===== src/rtl/alu_pkg.sv =====
// Shared types and constants for the sequential ALU.
package alu_pkg;

  typedef enum logic [2:0] {
    OP_PASS = 3'b000,
    OP_ADD  = 3'b001,
    OP_SUB  = 3'b010,
    OP_NOT  = 3'b011,
    OP_CLR  = 3'b100,
    OP_OR   = 3'b101,
    OP_AND  = 3'b110,
    OP_MUL  = 3'b111
  } alu_op_e;

  typedef enum logic [1:0] {
    ST_IDLE = 2'd0,
    ST_MUL  = 2'd1,
    ST_DONE = 2'd2
  } alu_state_e;

  // Bit positions inside the 4-bit {N, Z, C, V} flag word.
  localparam int FLAG_N = 3;
  localparam int FLAG_Z = 2;
  localparam int FLAG_C = 1;
  localparam int FLAG_V = 0;

endpackage


===== src/rtl/alu_seq_if.sv =====
// Request/response bus of the sequential ALU. The master issues operations
// and consumes results; the slave is the ALU.
interface alu_seq_if #(
  parameter int WIDTH = 16
) ();
  logic             in_valid;
  logic             in_ready;
  logic [WIDTH-1:0] A;
  logic [WIDTH-1:0] B;
  logic [2:0]       ALU_Sel;
  logic             out_valid;
  logic             out_ready;
  logic [WIDTH-1:0] ALU_Out;
  logic [3:0]       flags;

  modport master (
    output in_valid, A, B, ALU_Sel, out_ready,
    input  in_ready, out_valid, ALU_Out, flags
  );

  modport slave (
    input  in_valid, A, B, ALU_Sel, out_ready,
    output in_ready, out_valid, ALU_Out, flags
  );
endinterface


===== src/rtl/alu_comb.sv =====
// Single-cycle ALU datapath: result and {N,Z,C,V} for every opcode except
// MUL, which the sequencer computes with its shift-add multiplier.
module alu_comb
  import alu_pkg::*;
#(
  parameter int WIDTH = 16
) (
  input  logic [WIDTH-1:0] a,
  input  logic [WIDTH-1:0] b,
  input  alu_op_e          op,
  output logic [WIDTH-1:0] result,
  output logic [3:0]       flags
);

  logic [WIDTH:0] sum;
  logic [WIDTH:0] diff;
  logic           c;
  logic           v;

  // Opcode decode; C is the borrow for SUB, i.e. the inverted carry of A + ~B + 1.
  always_comb begin
    sum    = {1'b0, a} + {1'b0, b};
    diff   = {1'b0, a} + {1'b0, ~b} + (WIDTH+1)'(1);
    result = '0;
    c      = 1'b0;
    v      = 1'b0;
    case (op)
      OP_PASS: result = a;
      OP_ADD: begin
        result = sum[WIDTH-1:0];
        c      = sum[WIDTH];
        v      = (a[WIDTH-1] == b[WIDTH-1]) && (sum[WIDTH-1] != a[WIDTH-1]);
      end
      OP_SUB: begin
        result = diff[WIDTH-1:0];
        c      = ~diff[WIDTH];
        v      = (a[WIDTH-1] != b[WIDTH-1]) && (diff[WIDTH-1] != a[WIDTH-1]);
      end
      OP_NOT:  result = ~a;
      OP_CLR:  result = '0;
      OP_OR:   result = a | b;
      OP_AND:  result = a & b;
      default: result = '0;
    endcase
    flags         = '0;
    flags[FLAG_N] = result[WIDTH-1];
    flags[FLAG_Z] = (result == '0);
    flags[FLAG_C] = c;
    flags[FLAG_V] = v;
  end

endmodule


===== src/rtl/alu_seq.sv =====
// Sequential ALU: one request in flight, single-cycle ops complete in one
// cycle, MUL runs a WIDTH-cycle LSB-first shift-add multiplier.
module alu_seq
  import alu_pkg::*;
#(
  parameter int WIDTH = 16
) (
  input  logic      clk,
  input  logic      rst,
  alu_seq_if.slave  bus
);

  localparam int CW = (WIDTH > 2) ? $clog2(WIDTH) : 1;
  localparam logic [CW-1:0] CNT_LAST = CW'(WIDTH - 1);

  alu_state_e         state_q, state_d;
  logic               in_ready_q, in_ready_d;
  logic               out_valid_q, out_valid_d;
  logic [WIDTH-1:0]   alu_out_q, alu_out_d;
  logic [3:0]         flags_q, flags_d;
  logic [2*WIDTH-1:0] mcand_q, mcand_d;
  logic [WIDTH-1:0]   mplier_q, mplier_d;
  logic [2*WIDTH-1:0] acc_q, acc_d;
  logic [CW-1:0]      cnt_q, cnt_d;

  alu_op_e          op;
  logic [WIDTH-1:0] comb_res;
  logic [3:0]       comb_flags;

  assign op = alu_op_e'(bus.ALU_Sel);

  alu_comb #(.WIDTH(WIDTH)) u_comb (
    .a      (bus.A),
    .b      (bus.B),
    .op     (op),
    .result (comb_res),
    .flags  (comb_flags)
  );

  // Next-state, multiplier step and result capture.
  always_comb begin
    state_d  = state_q;
    alu_out_d = alu_out_q;
    flags_d  = flags_q;
    mcand_d  = mcand_q;
    mplier_d = mplier_q;
    acc_d    = acc_q;
    cnt_d    = cnt_q;
    case (state_q)
      ST_IDLE: begin
        if (bus.in_valid && in_ready_q) begin
          if (op == OP_MUL) begin
            mcand_d  = {{WIDTH{1'b0}}, bus.A};
            mplier_d = bus.B;
            acc_d    = '0;
            cnt_d    = '0;
            state_d  = ST_MUL;
          end else begin
            alu_out_d = comb_res;
            flags_d   = comb_flags;
            state_d   = ST_DONE;
          end
        end
      end
      ST_MUL: begin
        acc_d    = acc_q + (mplier_q[0] ? mcand_q : '0);
        mcand_d  = mcand_q << 1;
        mplier_d = mplier_q >> 1;
        cnt_d    = cnt_q + CW'(1);
        if (cnt_q == CNT_LAST) begin
          alu_out_d        = acc_d[WIDTH-1:0];
          flags_d          = '0;
          flags_d[FLAG_N]  = acc_d[WIDTH-1];
          flags_d[FLAG_Z]  = (acc_d[WIDTH-1:0] == '0);
          flags_d[FLAG_C]  = |acc_d[2*WIDTH-1:WIDTH];
          state_d          = ST_DONE;
        end
      end
      ST_DONE: begin
        if (bus.out_ready) state_d = ST_IDLE;
      end
      default: state_d = ST_IDLE;
    endcase
    // Handshake outputs are registered decodes of the next state.
    in_ready_d  = (state_d == ST_IDLE);
    out_valid_d = (state_d == ST_DONE);
  end

  // All state; reset aborts any operation in flight.
  always_ff @(posedge clk) begin
    if (rst) begin
      state_q     <= ST_IDLE;
      in_ready_q  <= 1'b1;
      out_valid_q <= 1'b0;
      alu_out_q   <= '0;
      flags_q     <= '0;
      mcand_q     <= '0;
      mplier_q    <= '0;
      acc_q       <= '0;
      cnt_q       <= '0;
    end else begin
      state_q     <= state_d;
      in_ready_q  <= in_ready_d;
      out_valid_q <= out_valid_d;
      alu_out_q   <= alu_out_d;
      flags_q     <= flags_d;
      mcand_q     <= mcand_d;
      mplier_q    <= mplier_d;
      acc_q       <= acc_d;
      cnt_q       <= cnt_d;
    end
  end

  assign bus.in_ready  = in_ready_q;
  assign bus.out_valid = out_valid_q;
  assign bus.ALU_Out   = alu_out_q;
  assign bus.flags     = flags_q;

endmodule

===== src/flat_wrapper.sv =====
// flat-port wrapper written by rule: the top's interface ports become plain ports
module alu_seq_flat import alu_pkg::*;
#(
  parameter int WIDTH = 16
)
  (clk, rst, bus_in_valid, bus_A, bus_B, bus_ALU_Sel, bus_out_ready, bus_in_ready, bus_out_valid, bus_ALU_Out, bus_flags);
  alu_seq_if #(.WIDTH(WIDTH)) bus_i ();
  input  logic clk;
  input  logic rst;
  input wire logic [$bits(bus_i.in_valid)-1:0] bus_in_valid;
  input wire logic [$bits(bus_i.A)-1:0] bus_A;
  input wire logic [$bits(bus_i.B)-1:0] bus_B;
  input wire logic [$bits(bus_i.ALU_Sel)-1:0] bus_ALU_Sel;
  input wire logic [$bits(bus_i.out_ready)-1:0] bus_out_ready;
  output wire logic [$bits(bus_i.in_ready)-1:0] bus_in_ready;
  output wire logic [$bits(bus_i.out_valid)-1:0] bus_out_valid;
  output wire logic [$bits(bus_i.ALU_Out)-1:0] bus_ALU_Out;
  output wire logic [$bits(bus_i.flags)-1:0] bus_flags;
  assign bus_i.in_valid = bus_in_valid;
  assign bus_i.A = bus_A;
  assign bus_i.B = bus_B;
  assign bus_i.ALU_Sel = bus_ALU_Sel;
  assign bus_i.out_ready = bus_out_ready;
  assign bus_in_ready = bus_i.in_ready;
  assign bus_out_valid = bus_i.out_valid;
  assign bus_ALU_Out = bus_i.ALU_Out;
  assign bus_flags = bus_i.flags;
  alu_seq #(.WIDTH(WIDTH)) u_core (.clk(clk), .rst(rst), .bus(bus_i));
endmodule

===== config.mk =====
export PLATFORM = ihp-sg13g2
export DESIGN_NAME = alu_seq_flat
export DESIGN_NICKNAME = d
export VERILOG_FILES = /design/src/rtl/alu_pkg.sv /design/src/rtl/alu_seq_if.sv /design/src/rtl/alu_comb.sv /design/src/rtl/alu_seq.sv /design/src/flat_wrapper.sv
export SDC_FILE = /design/constraint.sdc
export NUM_CORES = 1
export LEC_CHECK = 0
export BUFFER_PORTS_ARGS = -buffer_cell sg13g2_buf_2
export CORE_ASPECT_RATIO = 1.25
export CORE_MARGIN = 25
export CORE_UTILIZATION = 60
export DETAILED_ROUTE_END_ITERATION = 10
export PLACE_DENSITY_LB_ADDON = 0.12
export SETUP_SLACK_MARGIN = 0.3
export SKIP_CTS_REPAIR_TIMING = 1
export SYNTH_ARGS = -nofsm -noshare
export SYNTH_HDL_FRONTEND = slang
export SYNTH_SLANG_ARGS = --single-unit

===== constraint.sdc =====
create_clock -name clk -period 2.6 [get_ports clk]
set_input_delay 0 -clock clk [delete_from_list [all_inputs] [get_ports clk]]
set_output_delay 0 -clock clk [all_outputs]
set_load 0.01 [all_outputs]

Word-level counts from Yosys, hierarchy flattened
Index checks and enable logic that the tools add are counted.

Flip-flop bits (word level): 108. Input bits: 39. Output and inout port bits: 22. Word-level logic and storage cells: 78.

$add $sub $neg: 5. Equal/unequal tests: 18. Mux-type cells: 29. Bitwise logic cells: 5. Reduce and logical (&&, ||, !) cells: 12.

Operator list (count): 32-bit 2-to-1 mux (5); 32-bit one-hot mux with 2 select lines (2); 16-bit one-hot mux with 6 select lines (1); 16-bit 2-to-1 mux (5); 16-bit one-hot mux with 2 select lines (2); 16-bit by 16-bit adder with 17-bit output (2); 32-bit adder (1); 16-bit logical NOT (2); 16-bit NOT (2); 4-bit 2-to-1 mux (5); 17-bit by 1-bit adder with 17-bit output (second input constant) (1); 16-bit AND (1); 16-bit bitwise OR (1); 4-bit one-hot mux with 2 select lines (2); 16-bit OR reduction (1); 3-bit == test (second input constant) (3); 2-bit 2-to-1 mux (4); 3-bit by 2-bit == test with 1-bit output (second input constant) (2); 2-bit by 1-bit inequality test with 1-bit output (second input constant) (3); 2-bit one-hot mux with 3 select lines (1); 4-bit by 1-bit adder with 4-bit output (second input constant) (1); 2-bit == test (second input constant) (2); 4-bit == test (second input constant) (1); 2-bit logical NOT (2); other kinds (12) (17).

Logic depth before layout (Yosys ltp)
Gate-level depths: netlist (run 1).

Word-level depth: 9. Gate-level depth with buffers: 19. Mapped depth without buffers: 14.

Cells and area by module
A second synthesis (run 1) with hierarchy kept.

Cells, all modules: 1751. Area total of the unflattened synthesis: 20225.4 µm².

By module, submodules not included: alu_seq (times used 1, cells an instance 1169, area an instance 14788.2 µm², seq. area each 5241.8 µm²); alu_comb (times used 1, cells an instance 582, area an instance 5437.2 µm², seq. area each 0.0 µm²).

Least setup slack after synthesis (run 1)
Ideal clock, no wire load.

Path type: flip-flop to flip-flop. Start: reg u_core.acc_q[0]. End: reg u_core.acc_q[16]. Library setup time: 0.126 ns. Data arrival time: 2.246 ns. Data required time: 2.474 ns. Setup slack: 0.228 ns. Cell stages (with the launch flop): 19. Buffers on the path: 4. Period minus slack after synthesis: 2.372 ns. Path through: dfrbpq_1 buf_8 and2_2 buf_8 a221oi_1 buf_4 nor4_1 nor4_2 o21ai_1 a221oi_1 a22oi_1 or3_1 buf_2 o21ai_1 a22oi_1 nor3_2 xor2_1 mux2_1 a21oi_1.

Longest elaborated chain between the ends: 2.

Ends and longest elaborated chain: from (decl) (RTL line alu_seq.sv:23) `logic [2*WIDTH-1:0] acc_q, acc_d;`; from (signal assigned) (RTL line alu_seq.sv:99) `acc_q <= '0;`; from (signal assigned) (RTL line alu_seq.sv:109) `acc_q <= acc_d;`; 32-bit adder (RTL line alu_seq.sv:66) `acc_d = acc_q + (mplier_q[0] ? mcand_q : '0);`; 32-bit one-hot mux with 2 select lines (RTL line alu_seq.sv:49) `case (state_q)`.

No other way between the ends. A chain may end at the register's enable or synchronous reset.

Worst setup path in the final report (run 1)
Start: reg u_core.mcand_q[12]. End: reg u_core.flags_q[1], in the netlist u_core.bus.flags[1].

Longest elaborated chain between the ends: 5.

Ends and longest elaborated chain: from (decl) (RTL line alu_seq.sv:21) `logic [2*WIDTH-1:0] mcand_q, mcand_d;`; from (signal assigned) (RTL line alu_seq.sv:107) `mcand_q <= mcand_d;`; 32-bit 2-to-1 mux (RTL line alu_seq.sv:66); 32-bit adder (RTL line alu_seq.sv:66); 16-bit OR reduction (RTL line alu_seq.sv:75) `flags_d[FLAG_C] = |acc_d[2*WIDTH-1:WIDTH];`; 4-bit 2-to-1 mux (RTL line alu_seq.sv:70) `if (cnt_q == CNT_LAST) begin`; 4-bit one-hot mux with 2 select lines (RTL line alu_seq.sv:49); to (signal assigned) (RTL line alu_seq.sv:106) `flags_q <= flags_d;`; to (decl) (RTL line alu_seq.sv:20) `logic [3:0] flags_q, flags_d;`.

No other way between the ends. The select of a mux whose other input is x is not followed.

==> results of run 1 <==
==> state kept, by name (all words and copies together), names as in the netlist <==
signal,count
u_core.acc_q,32
u_core.mcand_q,32
u_core.mplier_q,16
u_core.bus.ALU_Out,15
u_core.bus.flags,4
u_core.cnt_q,4
u_core.state_q,2
u_core.bus.in_ready,1
==> cells in the mapped netlist, drive strengths merged <==
cell type / number
a21o: 37
a21oi: 188
a221oi: 41
a22oi: 78
and2: 39
and3: 6
and4: 3
buf: 237
dfrbpq: 106
inv: 58
mux2: 10
nand2: 208
nand2b: 42
nand3: 48
nand3b: 9
nand4: 20
nor2: 199
nor2b: 43
nor3: 54
nor4: 17
o21ai: 163
or2: 29
or3: 8
or4: 7
tiehi: 1
xnor2: 52
xor2: 29
==> worst max-delay path by stage <==
stage                                to  slack (ps)  cells after the start
finish              u_core.bus.flags[1]         100                     17
CTS                    u_core.acc_q[31]         -20                     18
detailed placement     u_core.acc_q[31]           4                     18
floorplan              u_core.acc_q[16]         250                     18
global route        u_core.bus.flags[1]         -70                     17
global placement    u_core.bus.flags[1]          90                     18
==> report_power, final <==
part           internal, mW  switching (mW)
Sequential             2.27          0.0249
Clock                 0.928           0.490
Combinational         0.216           0.396
Total                  3.41           0.910
==> metrics by stage <==
| step | worst slack, ps | TNS [ps] |
|---|---|---|
| final | 99.9 | 0 |
| after global placement | 90.3 | 0 |
| after floorplan | 255 | 0 |
| after global routing | -69.5 | -140 |
| after CTS | -22.5 | -44.3 |
| after detailed placement | 3.87 | 0 |
==> area by class of cell <==
type / count / area share
multi-input cells: 1330 / 0.577
flip-flops and latches: 106 / 0.236
repair buffers: 283 / 0.102
tie cells: 106 / 0.0348
clock buffers: 17 / 0.0339
inverters: 58 / 0.0144
clock inverters: 6 / 0.00148
==> cell families after synthesis <==
family	Yosys count	share of synthesized area
buffers and inverters	295	0.113
xor gates and xnor gates	81	0.0584
AOI/OAI and AO/OA	507	0.255
DFF	106	0.258
and+or+nand+nor	732	0.306
muxes	10	0.00901
other	1	0.000361
==> per-layer routing <==
metal,vias up,wire [um],global-route usage
Metal2,5550,23400,0.289
Metal5,-,37,0
Metal4,5,3210,0.00183
Metal3,520,18700,0.158
Metal1,6180,-,-
==> tightest hold or removal path: cells and delay by family <==
kind / cells / cell delay [ps]
AO/OA/AOI/OAI: 2 / 120
buffers and inverters: 1 / 90
AND/OR/NAND/NOR: 2 / 80
==> metrics.yaml, run 1 <==
worst_setup_path:
  path_max_fanout: 7
  cp.required_ps: 2780
  worst_setup_path_start_kind: "flop"
  cp_slowest_cell: "dfrbpq_1"
  slowest_delay_ps: 270
  crit_chain: "xor2_1 > a22oi_1 > o21ai_1 > buf_1 > buf_1 > and2_1 > nor2_1 > a221oi_1 > buf_2 > nor4_1 > nor2_1 > a21oi_2 > o21ai_1 > xnor2_1 > nand4_1 > nor4_2 > a21oi_2"
  crit_arrival_ps: 2680
  crit_start: "u_core.mcand_q[12]"
  r2r_slack_ps: 100
  worstReg2RegStart: "u_core.mcand_q[12]"
  r2r_end: "u_core.bus.flags[1]"
  end_kind: "flop"
  reg2reg_depth: 17
  crit_buf_inv: 3
  criticalPathCategory: "reg2reg"
  cp_top_family: "compound AO/OA/AOI/OAI gates"
die:
  rows: 53
  dieArea_mm2: 0.0545
  start_util: 0.616
  core_mm2: 0.0327
  chipHeight_um: 255
  die_x_um: 214
  io_pins: 61
  tap_cells: 0
outcome:
  status: "complete, but fails checks"
  violations: "max-fanout violations"
finish:
  fillCellCount: 1797
  layout_common_cells: "204 x nand2_1, 202 x buf_1, 194 x nor2_1"
  multi_input_area_mm2: 0.0127
  antenna_cells: 0
  seqCellArea_mm2: 0.00521
  finalNetCount: 1941
  layout.cells.non_filler: 1906
  final_common_cell: "nand2_1"
  areaGrowthSynthToFinish_pct: 9.66
  fin_area_mm2: 0.0221
  fin_util: 0.675
  drive_gt1_frac: 0.0724
sta:
  finClkSkew_ps: 7.02
  worstMarginPinSlew_ps: 594
  whs_ps: 22.0
  max_freq_mhz: 400
  slew_violations: 0
  setup_viol_count_final: 0
  rsz0062_at_grt: "true"
  finalHoldViolCount: 0
  period_needed_ps: 2500
  max_slew_margin: 0.763
  drv_fanout: 1
  fin_crit_sh: 0.962
global_routing:
  antenna_found_initial: 0
  track_usage: 0.109
  grt_start_max_net_pins: 17
  grt_pass1_wl_um: 71400
  grt_overflow_total: 0
  grt_pass1_vias: 11200
routing:
  route.detailed.drc: 0
  wl_per_cell_um: 23.8
  ant_nets: 0
  drtIter0Drc: 1087
  vias_per_cell: 6.43
  first_pass_iters: 5
  wl_um: 45300
  route.vias.total: 12300
clock_network:
  cts_tree: "built"
  cts_buffer_depth: 2
  cts_made_buffers: 17
  clkSinkCount: 106
  h-tree-depth: 4
  clkSlewWorstSetupHoldPaths_ps: 30
  clk_latency_ps: 300
  root_buffer: "buf_8"
placed_design:
  place.port_buffers: 60
  dpl.hpwl_um: 36000
  gp_congestion: 0.516
  dpl-instance-area_mm2: 0.0209
  dp_cells: 1854
synth:
  yosys.area.top_type_share: 0.258
  syn-cell-area_mm2: 0.0201
  synth.distinct_cells: 37
  seq_area_frac_synth: 0.258
  syn_area_per_cell_um2: 11.6
  post-synth-top-area-cell: "dfrbpq_1"
  syn_inst: 1732
  ys.warnings.count: 1
  synth_area_leaders: "dfrbpq_1 26%, a21oi_1 8.2%, nand2_1 7.5%, o21ai_1 7.3%, nor2_1 7.1%"
  synth-seq-cells: 106
power:
  pwr_density_cell_mw_per_mm2: 196
  vdd_drop_max_uv: 6810
  p_leak_nw: 744
  power.total_mw: 4.32
min_path:
  holdPathEnd: "u_core.mplier_q[13]"
  min-delay-start: "bus_B[13]"
  min_path_cells: 5
  hold_class: "in2reg"
flow_run:
  cap_violations: 0
No activity file was read; power rests on OpenSTA's default activity.
==> run 2, diff against run 1 <==
--- a/config.mk
+++ b/config.mk
@@ -6,12 +6,12 @@
 export NUM_CORES = 1
 export LEC_CHECK = 0
 export BUFFER_PORTS_ARGS = -buffer_cell sg13g2_buf_2
-export CORE_ASPECT_RATIO = 1.25
+export CAP_MARGIN = 30
 export CORE_MARGIN = 25
 export CORE_UTILIZATION = 60
 export DETAILED_ROUTE_END_ITERATION = 10
 export PLACE_DENSITY_LB_ADDON = 0.12
-export SETUP_SLACK_MARGIN = 0.3
+export SETUP_SLACK_MARGIN = 0.02
 export SKIP_CTS_REPAIR_TIMING = 1
 export SYNTH_ARGS = -nofsm -noshare
 export SYNTH_HDL_FRONTEND = slang
==> run 2 against run 1 <==
The flow still finishes with violations (max-fanout violations). Critical path type unchanged. Cell area is essentially flat. Clock-buffer cell count stayed put. Sequential power about the same. Highest routed layer unchanged. Wire length rose by 0.40%. Critical endpoint unchanged. Total power up 0.49%. Cell count increased by 0.31%. Sequential share of layout area is essentially flat. Core utilization fell by 0.77 points. Register-to-register slack barely moved.
==> metrics.yaml, run 2 (synthesized netlist as in run 1, its figures left out) <==
min_path:
  hold_class: "in2reg"
die:
  core_mm2: 0.0331  # +1.2%
  dieArea_mm2: 0.0544  # -0.21%
  die_x_um: 233  # +9.0%
  start_util: 0.608  # -0.00743
  tap_cells: 0  # unchanged
  chipHeight_um: 233  # -8.5%
  rows: 48  # -9.4%
  io_pins: 61  # unchanged
worst_setup_path:
  worst_setup_path_start_kind: "flop"
  cp_top_family: "simple AND/OR/NAND/NOR gates"
  crit_buf_inv: 4  # +1
  end_kind: "flop"
  crit_top_cell: "a221oi_1"
  crit_arrival_ps: 2680  # about the same
  criticalPathCategory: "reg2reg"
  cp.required_ps: 2780  # about the same
  path_max_fanout: 4  # -3
  cp_slowest_cell: "or4_2"
  slowest_delay_ps: 210  # -60 ps
  crit_chain: "or2_1 > a221oi_1 > buf_2 > nor3_2 > or4_2 > nand4_1 > buf_4 > a221oi_1 > buf_2 > buf_8 > a221oi_1 > nand4_1 > a221oi_1 > o21ai_1 > xnor2_1 > nand4_1 > nor4_2 > a21oi_2"
clock_network:
  cts_tree: "built"
  clk_latency_ps: 310  # about the same
  clkSinkCount: 106  # unchanged
  cts_buffer_depth: 2  # unchanged
  root_buffer: "buf_8"
  cts_made_buffers: 17  # unchanged
  h-tree-depth: 4  # unchanged
  clkSlewWorstSetupHoldPaths_ps: 30  # about the same
power:
  swShare: 0.214  # +0.00348
  vdd_drop_max_uv: 4750  # -30%
  pwr_density_cell_mw_per_mm2: 197  # +0.42%
  pwr-share-clk: 0.330  # +0.002
  p_seq_frac: 0.527  # -0.003
  p_comb_frac: 0.143  # about the same
  internal-power_mw: 3.41  # about the same
  p_sw_mw: 0.930  # +2.1%
  p_leak_nw: 770  # +3.5%
sta:
  rsz0062_at_grt: "true"
  max_slew_margin: 0.842  # +0.0793
  fin_crit_sh: 0.961  # -0.000999
  slew_violations: 0  # unchanged
  setup_viol_count_final: 0  # unchanged
  whs_ps: 10.7  # -11.4 ps
  drv_fanout: 1  # unchanged
  finClkSkew_ps: 5.94  # -1.08 ps
  max_freq_mhz: 400  # +0.10%
  worstMarginPinSlew_ps: 395  # -199 ps
  period_needed_ps: 2500  # -2.60 ps
  finalHoldViolCount: 0  # unchanged
global_routing:
  grt_start_max_net_pins: 17  # unchanged
  grt_overflow_total: 0  # unchanged
  track_usage: 0.109  # -0.000310
  grt_pass1_wl_um: 71600  # +0.26%
  antenna_found_initial: 0  # unchanged
  grt_pass1_vias: 11600  # +2.9%
routing:
  route.vias.total: 12200  # -0.27%
  first_pass_iters: 7  # +2
  drtIter0Drc: 865  # -20%
  wl_per_cell_um: 23.8  # about the same
  wl_metal2_um: 22200  # -5.2%
  wl_um: 45500  # +0.40%
  wl_metal3_um: 20900  # +12%
  route.detailed.drc: 0  # unchanged
  highest_layer: "Metal5"
  ant_nets: 0  # unchanged
  wl_metal4_um: 2330  # -27%
  vias_per_cell: 6.39  # -0.58%
outcome:
  violations: "max-fanout violations"
  status: "complete, but fails checks"
placed_design:
  gp_congestion: 0.500  # -3.2%
  dp_cells: 1854  # unchanged
  place.port_buffers: 60  # unchanged
  dpl.hpwl_um: 36300  # +0.75%
finish:
  final_common_cell: "nand2_1"
  antenna_cells: 0  # unchanged
  reg.largest.list: "u_core.acc_q (32), u_core.mcand_q (32), u_core.mplier_q (16)"
  drive_gt1_frac: 0.0680  # -0.00441
  layout.cells.non_filler: 1912  # +0.31%
  fillCellCount: 1840  # +2.4%
  layout_common_cells: "207 x nand2_1, 205 x buf_1, 196 x nor2_1"
  areaGrowthSynthToFinish_pct: 9.73  # about the same
  finalNetCount: 1947  # +0.31%
flow_run:
  cap_violations: 0  # unchanged
==> run 2: path summary, 6_finish.rpt <==
check                           start                   to  slack, ps  cells past startpoint
setup / recovery      u_core.acc_q[1]  u_core.bus.flags[1]        100                     18
hold / removal              bus_B[13]  u_core.mplier_q[13]         10                      5
hold reg to reg   u_core.mplier_q[15]  u_core.mplier_q[15]        290                      2
setup reg to reg      u_core.acc_q[1]  u_core.bus.flags[1]        100                     18
==> run 2: metrics by stage <==
stage / setup TNS [ps] / power, mW / area (um^2) / setup slack (ps) / util
final: 0 / 4.34 / 22100 / 102 / 0.668
after global routing: -45.1 / 4.50 / 22100 / -27.9 / 0.668
after CTS: -131 / 4.34 / 21700 / -81.9 / 0.655
after detailed placement: -64.1 / 2.91 / 20900 / -51.8 / 0.632
after global placement: 0 / 2.90 / 20900 / 47.0 / 0.632
after floorplan: 0 / 2.73 / 20900 / 228 / -
==> run 2: power by group through the flow <==
| stage | logic [mW] | registers (mW) | clock network, mW |
|---|---|---|---|
| 2_1_floorplan | 0.433 | 2.30 | 0 |
| 3_3_place_gp | 0.590 | 2.31 | 0 |
| 3_5_place_dp | 0.601 | 2.31 | 0 |
| 4_1_cts | 0.604 | 2.29 | 1.45 |
| 5_1_grt | 0.687 | 2.29 | 1.52 |
| 6_report | 0.622 | 2.29 | 1.43 |
==> run 2: final cells by class <==
| type | instances | area [um^2] | area share |
|---|---|---|---|
| multi-input combinational | 1330 | 12700 | 0.575 |
| sequential | 106 | 5200 | 0.236 |
| timing repair buffer | 289 | 2330 | 0.105 |
| tie | 106 | 769 | 0.0348 |
| clock buffer | 17 | 749 | 0.0339 |
| inverter | 58 | 316 | 0.0143 |
| clock inverter | 6 | 32.7 | 0.00148 |
==> run 2: tightest hold or removal path, delay by kind of cell <==
| family | cells | cell delay (ps) |
|---|---|---|
| AOI/OAI and AO/OA | 2 | 110 |
| and+or+nand+nor | 2 | 80 |
| buffers and inverters | 1 | 90 |
==> run 2: routing by layer <==
layer / GRT usage / up-vias
Metal1: - / 6201
Metal5: 0 / -
Metal3: 0.180 / 452
Metal2: 0.261 / 5565
Metal4: 0.00160 / 4
